==> src/rtl/delay_line_ctrl.sv <==
// Sample-gated delay line sequencer for an external simple-dual-port BRAM.
// Delay is counted in accepted samples; length is reprogrammable at runtime.
module delay_line_ctrl #(
    parameter int DATA_WIDTH  = 25,
    parameter int ADDR_WIDTH  = 9,
    parameter int DEFAULT_LEN = 511
) (
    input  logic                  clk,
    input  logic                  rst_n,
    input  logic                  en,
    input  logic                  cfg_load,
    input  logic [ADDR_WIDTH-1:0] cfg_len,
    output logic                  cfg_err,
    input  logic                  di_valid,
    input  logic [DATA_WIDTH-1:0] di,
    output logic                  do_valid,
    output logic [DATA_WIDTH-1:0] data_o,
    output logic                  primed,
    output logic                  ram_wren,
    output logic [ADDR_WIDTH-1:0] ram_wraddr,
    output logic [DATA_WIDTH-1:0] ram_di,
    output logic                  ram_rden,
    output logic [ADDR_WIDTH-1:0] ram_rdaddr,
    input  logic [DATA_WIDTH-1:0] ram_do
);

    typedef enum logic [1:0] {IDLE, FILL, RUN} state_t;

    state_t                state;
    logic [ADDR_WIDTH-1:0] len;
    logic [ADDR_WIDTH-1:0] wr_ptr;
    logic [ADDR_WIDTH-1:0] fill_cnt;
    logic [ADDR_WIDTH-1:0] fill_next;
    logic                  rd_pend;
    logic                  accepted;
    logic                  load_ok;

    assign accepted  = di_valid & en & (state != IDLE);
    assign load_ok   = cfg_load & (cfg_len != '0);
    assign fill_next = fill_cnt + 1'b1;

    // Addresses are gated so the RAM port sees zeros whenever nothing is issued.
    assign ram_wren   = accepted;
    assign ram_rden   = accepted;
    assign ram_wraddr = accepted ? wr_ptr : '0;
    assign ram_rdaddr = accepted ? wr_ptr - len : '0;
    assign ram_di     = di;

    always_ff @(posedge clk) begin
        if (!rst_n) begin
            state    <= IDLE;
            len      <= ADDR_WIDTH'(DEFAULT_LEN);
            wr_ptr   <= '0;
            fill_cnt <= '0;
            rd_pend  <= 1'b0;
            do_valid <= 1'b0;
            data_o   <= '0;
            primed   <= 1'b0;
            cfg_err  <= 1'b0;
        end else begin
            cfg_err <= cfg_load & (cfg_len == '0);
            // A successful load kills both the read issued now and the one in flight.
            rd_pend  <= accepted & (state == RUN) & ~load_ok;
            do_valid <= rd_pend & ~load_ok;
            if (rd_pend && !load_ok)
                data_o <= ram_do;
            if (accepted)
                wr_ptr <= wr_ptr + 1'b1;
            if (load_ok)
                len <= cfg_len;

            if (!en) begin
                state    <= IDLE;
                primed   <= 1'b0;
                fill_cnt <= '0;
            end else if (load_ok && state != IDLE) begin
                // A sample arriving with the load is k=0 of the new fill.
                fill_cnt <= accepted ? ADDR_WIDTH'(1) : '0;
                if (accepted && cfg_len == ADDR_WIDTH'(1)) begin
                    state  <= RUN;
                    primed <= 1'b1;
                end else begin
                    state  <= FILL;
                    primed <= 1'b0;
                end
            end else begin
                case (state)
                    IDLE: state <= FILL;
                    FILL: if (accepted) begin
                        fill_cnt <= fill_next;
                        if (fill_next == len) begin
                            state  <= RUN;
                            primed <= 1'b1;
                        end
                    end
                    default: ;
                endcase
            end
        end
    end

endmodule

==> config.mk <==
export PLATFORM = asap7
export DESIGN_NAME = delay_line_ctrl
export DESIGN_NICKNAME = d
export VERILOG_FILES = /design/src/rtl/delay_line_ctrl.sv
export SDC_FILE = /design/constraint.sdc
export NUM_CORES = 1
export LEC_CHECK = 0
export BUFFER_PORTS_ARGS = -buffer_cell BUFx2_ASAP7_75t_R
export CAP_MARGIN = 20
export CORE_ASPECT_RATIO = 2
export CORE_UTILIZATION = 47
export CORNER = TC
export DETAILED_ROUTE_END_ITERATION = 10
export MAX_ROUTING_LAYER = M5
export PLACE_DENSITY = 0.79
export SLEW_MARGIN = 20
export SYNTH_ARGS = -nofsm -noshare
export SYNTH_HDL_FRONTEND = slang
export SYNTH_SLANG_ARGS = --single-unit
==> constraint.sdc <==
# times in ps, capacitances in fF
create_clock -name clk -period 315 [get_ports clk]
set_input_delay 0 -clock clk [delete_from_list [all_inputs] [get_ports clk]]
set_output_delay 0 -clock clk [all_outputs]
set_load 1 [all_outputs]
==> results of run 1 <==
## repair_timing
action,4_1_cts,5_1_grt
resized for setup,3,1
pin swaps,6,7
setup buffers,2,3
hold buffers,51,1
setup endpoints to repair,5,8
endpoints found under the hold margin,50,1
gates cloned,0,0
## how the worst max path moves through the flow
stage	end	depth (start not counted)	slack, ps
final	ram_rdaddr[8]	12	-96
after global routing	ram_rdaddr[8]	12	-110
after CTS	ram_rdaddr[8]	12	-97
after detailed placement	ram_rdaddr[8]	12	-28
after global placement	ram_rdaddr[8]	12	-25
after floorplan	state[1]	8	-26
## metal layers
layer | track usage | up-vias | wire length [um]
M7 | - | - | 0
M6 | - | 0 | 0
M5 | 0.04928 | 0 | 66
M4 | 0.02015 | 99 | 80
M3 | 0.2295 | 234 | 659
M2 | 0.1601 | 2144 | 349
M1 | - | 1631 | -
## layout make-up
type | instances | area, sq um
Timing Repair Buffer | 186 | 14.38
Multi-Input combinational cell | 248 | 26.64
Fill cell | 506 | 37.56
Clock inverter | 1 | 0.07290
Tap cell | 106 | 3.091
Clock buffer | 13 | 1.706
Inverter | 55 | 2.420
Sequential cell | 58 | 16.91
## registers in the layout, summed over array words and instances (netlist names)
signal,cells
fill_cnt,9
cfg_err,1
primed,1
do_valid,1
rd_pend,1
len,9
wr_ptr,9
state,2
data_o,25
## power breakdown
group          internal [mW]  switching (mW)  total (mW)
combinational         0.0359          0.0298      0.0658
clock                  0.103          0.0780       0.181
sequential             0.220         0.00223       0.222
## stage by stage
stage,setup slack (ps),area (sq um),power [mW]
2_1_floorplan,-25.71,49.70,0.2728
3_3_place_gp,-24.96,59.15,0.2846
3_5_place_dp,-28.01,59.15,0.2850
4_1_cts,-97.07,64.87,0.4702
5_1_grt,-110.0,65.22,0.4811
6_report,-95.80,65.22,0.4695
## cells by family after synthesis
group / count (synthesis)
flip-flops: 58
buffers and inverters: 103
AND/OR/NAND/NOR: 143
AO/OA/AOI/OAI: 73
adder cells (fa/ha/maj): 9
XOR/XNOR: 23
## placed cells by master, fill, tap and decap left out, types with 3 or more instances in the layout
master / netlist / layout
OR4x2: 3 / 3
AO32x1: 3 / 3
OR2x2: 12 / 12
INVx1: 55 / 54
MAJx2: 7 / 7
NOR2x1: 12 / 12
AND3x1: 16 / 16
NAND2x1: 22 / 21
OA211x2: 26 / 26
AO221x1: 5 / 5
DFFHQNx1: 58 / 58
OR4x1: 6 / 6
AND2x2: 27 / 27
AO21x1: 14 / 14
OR3x1: 34 / 34
XOR2x2: 9 / 9
AO22x1: 4 / 4
OA21x2: 8 / 8
AOI21x1: 8 / 8
BUFx4: 0 / 9
BUFx2: 44 / 136
BUFx3: 1 / 51
XNOR2x2: 13 / 13
==> metrics.yaml, run 1 <==
status: "finished with violations"
violations: "negative setup slack"
ant_nets: 0
firstDrtPassIters: 3
routed_wl_um: 1156
numCtsBuffers: 9
wl_per_cell_um: 1.733
tightest_slew_ps: 97.20
placed_cells: 596
drv_slew: 0
cts_buffer_depth: 2
slowest_delay_ps: 59
synth_compound_area_frac: 0.1679
cts_tree: "built"
io_pins: 137
die_width_um: 9.256
synth_area_per_cell_sq_um: 0.1210
synth-simple-area-share: 0.2648
hold_path_depth: 0
worstSetupPathType: "reg2out"
leakagePower_nw: 67.29
crit_path_end_kind: "output port"
cp_top_family: "adder cells"
required_ps: 315
rr_endpoint: "state[0]"
final.setup_skew_ps: 3.714
min_to: "ram_di[16]"
min_period_over_period: 1.304
ys_types: 38
hold_violations: 0
ys_seq_area_frac: 0.3417
drv_cap: 0
syn2layout_area_growth_pct: 31.75
grt_pass1_vias: 4087
netlist_area_sq_um: 49.50
yosysMostFrequentCell: "DFFHQNx1"
max-vdd-ir-drop_mv: 2.647
antenna_cells: 0
finalSetupTns_ps: -211.1
drt_drc_violations_left: 0
layout.cells.non_filler: 667
drive_gt1_frac: 0.5579
p_per_area_nw_per_um2: 7198
clock_latency_ps: 61
syn_nets: 475
dpl.hpwl_um: 865
drt_iter0_drc: 72
clock_sinks: 58
clk_pin_slew_ps: 20
hold_start: "di[16]"
min_period_ps: 410.8
fin_hold_ws_ps: 0.02070
regToRegSetupSlack_ps: -13
vias: 4108
fin_util: 0.6346
yosysTopAreaCell: "DFFHQNx1"
crit_slowest_cell: "DFFHQNx1"
place.gp.congestion: 0.5850
grt_first_pass_wirelength_um: 1846
timing.final.ws_setup_ps: -95.80
reg2reg_depth: 7
num_rows: 53
cp.buffers_inverters: 2
htree_levels: 3
synthXorXnorAreaFrac: 0.07482
port_buffers: 86
grtUsageTotal: 0.1244
grt_max_degree: 27
setup_violations: 5
hold_class: "in2out"
maxSlewHeadroom: 0.6962
syn_inst: 409
die_area_sq_um: 152.8
async_reset_ff_frac: 0
worstPathCellList: "INVx2 -> NAND2x1 -> MAJx2 -> AOI21x1 -> FAx1 -> MAJx2 -> MAJx2 -> MAJx2 -> MAJx2 -> XNOR2x2 -> AND2x2 -> BUFx3"
synth.top_cell.area_share: 0.3417
startpoint_type: "flop"
coreArea_sq_um: 102.8
die_h_um: 16.51
ys.flop_type: "DFFHQNx1"
max_freq_ghz: 2.434
synth_comb_area_leader: "simple AND/OR/NAND/NOR gates"
nets: 624
initial_core_util: 0.4816
synthTopCellsByArea: "DFFHQNx1 (34%), BUFx2 (6.5%), OA211x2 (6.1%)"
viasPerCell: 6.159
synthAdderAreaFrac: 0.02680
worstPathArrival_ps: 411
cts-root-buf: "BUFx4"
gr-total-overflow: 0
ys_ff_latch: 58
rsz0062_at_grt: "true"
synth_common_cells: "DFFHQNx1 (58), INVx1 (55), BUFx2 (44), OR3x1 (34), AND2x2 (27)"
synth.yosys.warnings: 1
crit_top_cell: "MAJx2"
timing.rr.start: "fill_cnt[0]"
critical_path.startpoint: "len[0]"
cp_max_fo: 2
No activity file was read; power rests on OpenSTA's default activity.
==> inputs of run 2 (changes only) <==
--- a/config.mk
+++ b/config.mk
@@ -8,11 +8,11 @@
 export BUFFER_PORTS_ARGS = -buffer_cell BUFx2_ASAP7_75t_R
 export CAP_MARGIN = 20
 export CORE_ASPECT_RATIO = 2
-export CORE_UTILIZATION = 47
+export CORE_UTILIZATION = 56
 export CORNER = TC
 export DETAILED_ROUTE_END_ITERATION = 10
 export MAX_ROUTING_LAYER = M5
-export PLACE_DENSITY = 0.79
+export PLACE_DENSITY = 0.88
 export SLEW_MARGIN = 20
 export SYNTH_ARGS = -nofsm -noshare
 export SYNTH_HDL_FRONTEND = slang
==> constraint.sdc (replaced) <==
# times in ps, capacitances in fF
create_clock -name clk -period 496 [get_ports clk]
set_input_delay 0 -clock clk [delete_from_list [all_inputs] [get_ports clk]]
set_output_delay 0 -clock clk [all_outputs]
set_load 1 [all_outputs]
==> run 2 against run 1 <==
The flow now finishes without violations. Clock skew rose by 1.1 ps. First-iteration DRC count fell by 15%. Sequential cell count did not move. Clock power fell by 20%. Clock-buffer cell count rose by 2. Largest cell class unchanged. Highest routed layer unchanged.
==> metrics.yaml, run 2 (synthesis gave the netlist of run 1 again) <==
status: "finished, final reports clean"  # was finished with violations
htree_levels: 3  # unchanged
largest_reg_flops: 25  # unchanged
layout_commonest_cell: "BUFx2"  # unchanged
antenna_cells: 0  # unchanged
dpl.hpwl_um: 804.4  # was 865 um
grt_pass1_vias: 3898  # was 4,087
cts-root-buf: "BUFx4"  # unchanged
final.setup_skew_ps: 4.854  # was 3.714 ps
grt_first_pass_wirelength_um: 1792  # was 1846 um
io_pins: 137  # unchanged
nets: 577  # was 624
rr_endpoint: "wr_ptr[8]"  # was state[0]
worstSetupPathType: "reg2out"  # unchanged
fin_util: 0.7157  # was 0.6346
grtUsageTotal: 0.1386  # was 0.1244
regMostFlops: "data_o"  # unchanged
firstDrtPassIters: 4  # was 3
fin_hold_ws_ps: 0.02031  # was 0.02070 ps
required_ps: 496  # was 315 ps
cts_buffer_depth: 2  # unchanged
drv_slew: 0  # unchanged
ant_nets: 0  # unchanged
initial_core_util: 0.5797  # was 0.4816
max_freq_ghz: 2.258
wl_m3_um: 612  # was 659 um
routed_wl_um: 1114  # was 1156 um
die_width_um: 8.647  # was 9.256 um
critical_path.startpoint: "len[0]"  # unchanged
final_cell_mix: "BUFx2 (138), DFFHQNx1 (58), INVx1 (55)"  # was BUFx2 (136), DFFHQNx1 (58), INVx1 (54)
crit_top_cell: "MAJx2"  # unchanged
cts_tree: "built"  # unchanged
nFillCells: 409  # was 506
slowest_delay_ps: 64  # was 59 ps
cts-resized-gates: 0  # was 3
coreArea_sq_um: 85.38  # was 102.8 sq um
die_h_um: 15.29  # was 16.51 um
timing.rr.start: "state[1]"  # was fill_cnt[0]
p_per_area_nw_per_um2: 5283  # was 7198 nW/um^2
syn2layout_area_growth_pct: 23.45  # was 31.75%
wl_per_cell_um: 1.820  # was 1.733 um
wl_m4_um: 80  # unchanged
clk_pin_slew_ps: 20  # about the same
min_period_ps: 442.8
hold_violations: 0  # unchanged
fin_total_pwr_uw: 322.8  # was 469.5 uW
min_period_over_period: 0.8928
cp_max_fo: 4  # was 2
m2_length_um: 364  # was 349 um
rsz0062_at_grt: "false"  # was true
placed_area_sq_um: 55.01  # was 59.15 sq um
gr-total-overflow: 0  # unchanged
setup_violations: 0  # was 5
crit_slowest_cell: "DFFHQNx1"  # unchanged
drt_iter0_drc: 61  # was 72
max-vdd-ir-drop_mv: 2.109  # was 2.647 mV
startpoint_type: "flop"  # unchanged
reg2reg_depth: 7  # unchanged
worstPathArrival_ps: 443  # was 411 ps
clock_latency_ps: 63  # was 61 ps
viasPerCell: 6.513  # was 6.159
drt_drc_violations_left: 0  # unchanged
leakagePower_nw: 59.20  # was 67.29 nW
drv_cap: 0  # unchanged
regToRegSetupSlack_ps: 101  # was -13 ps
place.gp.congestion: 0.5977  # was 0.5850
clock_sinks: 58  # unchanged
vias: 3986  # was 4,108
design_area_sq_um: 61.10  # was 65.22 sq um
tightest_slew_ps: 177.3  # was 97.20 ps
worstPathCellList: "INVx1 -> NAND2x1 -> MAJx2 -> AOI21x1 -> FAx1 -> MAJx2 -> MAJx2 -> MAJx2 -> MAJx2 -> XNOR2x2 -> AND2x2 -> BUFx2"  # was INVx2 -> NAND2x1 -> MAJx2 -> AOI21x1 -> FAx1 -> MAJx2 -> MAJx2 -> MAJx2 -> MAJx2 -> XNOR2x2 -> AND2x2 -> BUFx3
crit_path_end: "ram_rdaddr[8]"  # unchanged
drive_gt1_frac: 0.5136  # was 0.5579
die_area_sq_um: 132.2  # was 152.8 sq um
maxSlewHeadroom: 0.4458  # was 0.6962
crit_path_end_kind: "output port"  # unchanged
numCtsBuffers: 9  # unchanged
num_rows: 48  # was 53
grt_max_degree: 40  # was 27
finalSetupTns_ps: 0  # was -211.1 ps
port_buffers: 86  # unchanged
hold_class: "in2out"  # unchanged
-- run 2: cell type report --
type / instances / area [sq um] / share of cell area
clock buffers: 15 / 2.304 / 0.03770
clock inverters: 1 / 0.07290 / 0.001193
multi-input cells: 248 / 26.45 / 0.4328
flip-flops and latches: 58 / 16.91 / 0.2768
repair buffers: 139 / 10.16 / 0.1663
inverters: 55 / 2.406 / 0.03937
well taps: 96 / 2.799 / 0.04581
-- run 2: worst min-delay path by stage --
stage / start / end / slack [ps] / cells past startpoint
floorplan: cfg_load / cfg_err / 2 / 1
global placement: di[13] / ram_di[13] / 0.02 / 0
detailed placement: di[13] / ram_di[13] / 0.02 / 0
CTS: di[13] / ram_di[13] / 0.02 / 0
global route: di[24] / ram_di[24] / 0.01 / 0
finish: di[3] / ram_di[3] / 0.02 / 0
-- run 2: per-layer routing --
layer | track usage | vias to the layer above | part of all wire
M1 | - | 1540 | -
M2 | 0.1909 | 2123 | 0.33
M3 | 0.2465 | 224 | 0.55
M4 | 0.03040 | 99 | 0.072
M5 | 0.04464 | 0 | 0.050
M6 | - | 0 | 0
M7 | - | - | 0
-- run 2: worst max-delay path, delay by kind of cell (launching register included) --
family	cells	cell delay, ps
simple gates	2	39
xor+xnor	1	29
buf+inv	2	42
compound gates	1	17
flops	1	64
fa+ha+maj	6	189
-- run 2: power by group --
group / switching (mW) / internal (mW) / leakage (nW)
Sequential: 0.00323 / 0.140 / 12.7
Clock: 0.0537 / 0.0909 / 3.23
Combinational: 0.0160 / 0.0193 / 43.3
-- run 2: through the flow --
| step | std cells | worst slack (ps) |
|---|---|---|
| 2_1_floorplan | 409 | 149.9 |
| 3_3_place_gp | 545 | 108.3 |
| 3_5_place_dp | 545 | 103.0 |
| 4_1_cts | 612 | 53.50 |
| 5_1_grt | 612 | 37.02 |
| 6_report | 612 | 53.17 |
-- run 2: repair_timing --
item                                    in CTS  in global routing
endpoints found under the hold margin       47                  0
hold buffers                                51                  0
setup buffers                                0                  0
endpoints found under the setup margin       0                  0
==> inputs of run 3 (changes only) <==
--- a/config.mk
+++ b/config.mk
@@ -8,11 +8,11 @@
 export BUFFER_PORTS_ARGS = -buffer_cell BUFx2_ASAP7_75t_R
 export CAP_MARGIN = 20
 export CORE_ASPECT_RATIO = 2
-export CORE_UTILIZATION = 56
+export CORE_UTILIZATION = 52
 export CORNER = TC
 export DETAILED_ROUTE_END_ITERATION = 10
 export MAX_ROUTING_LAYER = M5
-export PLACE_DENSITY = 0.88
+export PLACE_DENSITY = 0.83
 export SLEW_MARGIN = 20
 export SYNTH_ARGS = -nofsm -noshare
 export SYNTH_HDL_FRONTEND = slang
==> constraint.sdc (replaced) <==
# times in ps, capacitances in fF
create_clock -name clk -period 505 [get_ports clk]
set_input_delay 0 -clock clk [delete_from_list [all_inputs] [get_ports clk]]
set_output_delay 0 -clock clk [all_outputs]
set_load 1 [all_outputs]
==> run 3 against run 2 <==
Combinational power down 2%. Clock power about the same. Final area grew 0.41%. First-iteration DRC count up 30%. Die area rose by 6.3%. Critical path depth unchanged. Core utilization decreased by 5.3 points. Largest power group unchanged. Largest cell class unchanged. Non-clock buffer count rose by 1. Hold slack is essentially flat. Power shrank 0.66%. Critical path type unchanged. Clock skew down 0.69 ps. Clock-buffer cell count is 2 lower.
==> metrics.yaml, run 3 (synthesis gave the netlist of run 1 again) <==
status: "finished, final reports clean"  # unchanged
m2_length_um: 340  # was 364 um
power.share.switching: 0.2313  # was 0.2260
hold_violations: 0  # unchanged
postCtsHoldBufs: 52  # was 51
final.setup_skew_ps: 4.162  # was 4.854 ps
drt_drc_violations_left: 0  # unchanged
slowest_delay_ps: 66  # was 64 ps
timing.final.ws_setup_ps: 59.22  # was 53.17 ps
wl_per_cell_um: 1.741  # was 1.820 um
postCtsSetupBuffers: 0  # unchanged
cts_tree: "built"  # unchanged
io_pins: 137  # unchanged
initial_core_util: 0.5346  # was 0.5797
coreArea_sq_um: 92.58  # was 85.38 sq um
crit_slowest_cell: "DFFHQNx1"  # unchanged
rsz0062_at_grt: "false"  # unchanged
grt_first_pass_wirelength_um: 1699  # was 1792 um
max-vdd-ir-drop_mv: 1.561  # was 2.109 mV
min_period_ps: 445.8
worstSetupPathType: "reg2out"  # unchanged
wl_m4_um: 96  # was 80 um
regToRegSetupSlack_ps: 118  # was 101 ps
antenna_cells: 0  # unchanged
clock_power_share: 0.454  # was 0.448
cts-root-buf: "BUFx4"  # unchanged
p_per_area_nw_per_um2: 5227  # was 5283 nW/um^2
wl_m3_um: 587  # was 612 um
clock_sinks: 58  # unchanged
placed_cells: 548  # was 545
drv_cap: 0  # unchanged
gr-total-overflow: 0  # unchanged
required_ps: 505  # was 496 ps
grt_max_degree: 40  # unchanged
vias: 3857  # was 3,986
cts_buffer_depth: 2  # unchanged
worstPathCellList: "INVx1 -> NAND2x1 -> MAJx2 -> AOI21x1 -> FAx1 -> MAJx2 -> MAJx2 -> MAJx2 -> MAJx2 -> XNOR2x2 -> AND2x2 -> BUFx2"  # unchanged
place.gp.congestion: 0.5584  # was 0.5977
largest_reg_flops: 25  # unchanged
final_cell_mix: "BUFx2 (139), DFFHQNx1 (58), INVx1 (55)"  # was BUFx2 (138), DFFHQNx1 (58), INVx1 (55)
startpoint_type: "flop"  # unchanged
dpl.hpwl_um: 786.9  # was 804.4 um
die_area_sq_um: 140.6  # was 132.2 sq um
placed_area_sq_um: 55.04  # was 55.01 sq um
viasPerCell: 6.251  # was 6.513
ant_nets: 0  # unchanged
regMostFlops: "data_o"  # unchanged
numCtsBuffers: 9  # unchanged
cp_top_family: "adder cells"  # unchanged
layout.cells.non_filler: 617  # was 612
die_width_um: 8.898  # was 8.647 um
cp.buffers_inverters: 2  # unchanged
cp_max_fo: 4  # unchanged
fin_hold_ws_ps: 0.02057  # was 0.02031 ps
crit_path_end_kind: "output port"  # unchanged
setup_violations: 0  # unchanged
clk_pin_slew_ps: 21  # was 20 ps
grtUsageTotal: 0.1242  # was 0.1386
p_switching_uw: 74.17  # was 72.96 uW
htree_levels: 3  # unchanged
routed_wl_um: 1074  # was 1114 um
syn2layout_area_growth_pct: 23.95  # was 23.45%
p_int_uw: 246.5  # was 249.8 uW
pwr-share-comb: 0.108  # was 0.110
drt_iter0_drc: 79  # was 61
grt_pass1_vias: 3803  # was 3,898
max_freq_ghz: 2.243
num_rows: 50  # was 48
clock_latency_ps: 63  # about the same
hold_class: "in2out"  # unchanged
worstPathArrival_ps: 446  # was 443 ps
design_area_sq_um: 61.35  # was 61.10 sq um
nets: 578  # was 577
die_h_um: 15.80  # was 15.29 um
min_period_over_period: 0.8827
layout_commonest_cell: "BUFx2"  # unchanged
tightest_slew_ps: 169.0  # was 177.3 ps
drive_gt1_frac: 0.5145  # was 0.5136
fin_total_pwr_uw: 320.7  # was 322.8 uW
drv_slew: 0  # unchanged
place_ws_ps: 117.7  # was 103.0 ps
cts-resized-gates: 0  # unchanged
firstDrtPassIters: 4  # unchanged
maxSlewHeadroom: 0.4719  # was 0.4458
fin_util: 0.6627  # was 0.7157
finalSetupTns_ps: 0  # unchanged
power_frac_seq: 0.437  # was 0.443
crit_top_cell: "MAJx2"  # unchanged
port_buffers: 86  # unchanged
leakagePower_nw: 59.40  # was 59.20 nW
==> run 3: cell type report <==
type,count,area (sq um)
Inverter,55,2.406
Fill cell,433,31.23
Sequential cell,58,16.91
Clock buffer,13,2.202
Tap cell,100,2.916
Clock inverter,3,0.2479
Multi-Input combinational cell,248,26.45
Timing Repair Buffer,140,10.22
==> run 3: power by group through the flow <==
stage	combinational (mW)	clock [mW]	sequential [mW]
2_1_floorplan	0.0257	0	0.144
3_3_place_gp	0.0273	0	0.146
3_5_place_dp	0.0276	0	0.146
4_1_cts	0.0344	0.146	0.140
5_1_grt	0.0361	0.151	0.140
6_report	0.0348	0.146	0.140
==> run 3: metal layers <==
| layer | part of all wire | up-vias | track usage |
|---|---|---|---|
| M5 | 0.046 | 0 | 0.03651 |
| M1 | - | 1542 | - |
| M2 | 0.32 | 1985 | 0.1670 |
| M3 | 0.55 | 237 | 0.2210 |
| M4 | 0.089 | 93 | 0.03357 |
| M7 | 0 | - | - |
| M6 | 0 | 0 | - |
==> run 3: worst reg2reg max path: cells and delay by family, from the launching register on <==
family           cells  stage delay, ps
XOR/XNOR             1              35
flip-flops           1              77
AND/OR/NAND/NOR      6             264
==> run 3: worst paths after layout <==
check                               from            end  depth (start not counted)
worst max-delay path              len[0]  ram_rdaddr[8]                         12
worst min-delay path               di[1]      ram_di[1]                          0
worst max register to register  state[1]      wr_ptr[8]                          7
worst min register to register  state[0]       state[0]                          1
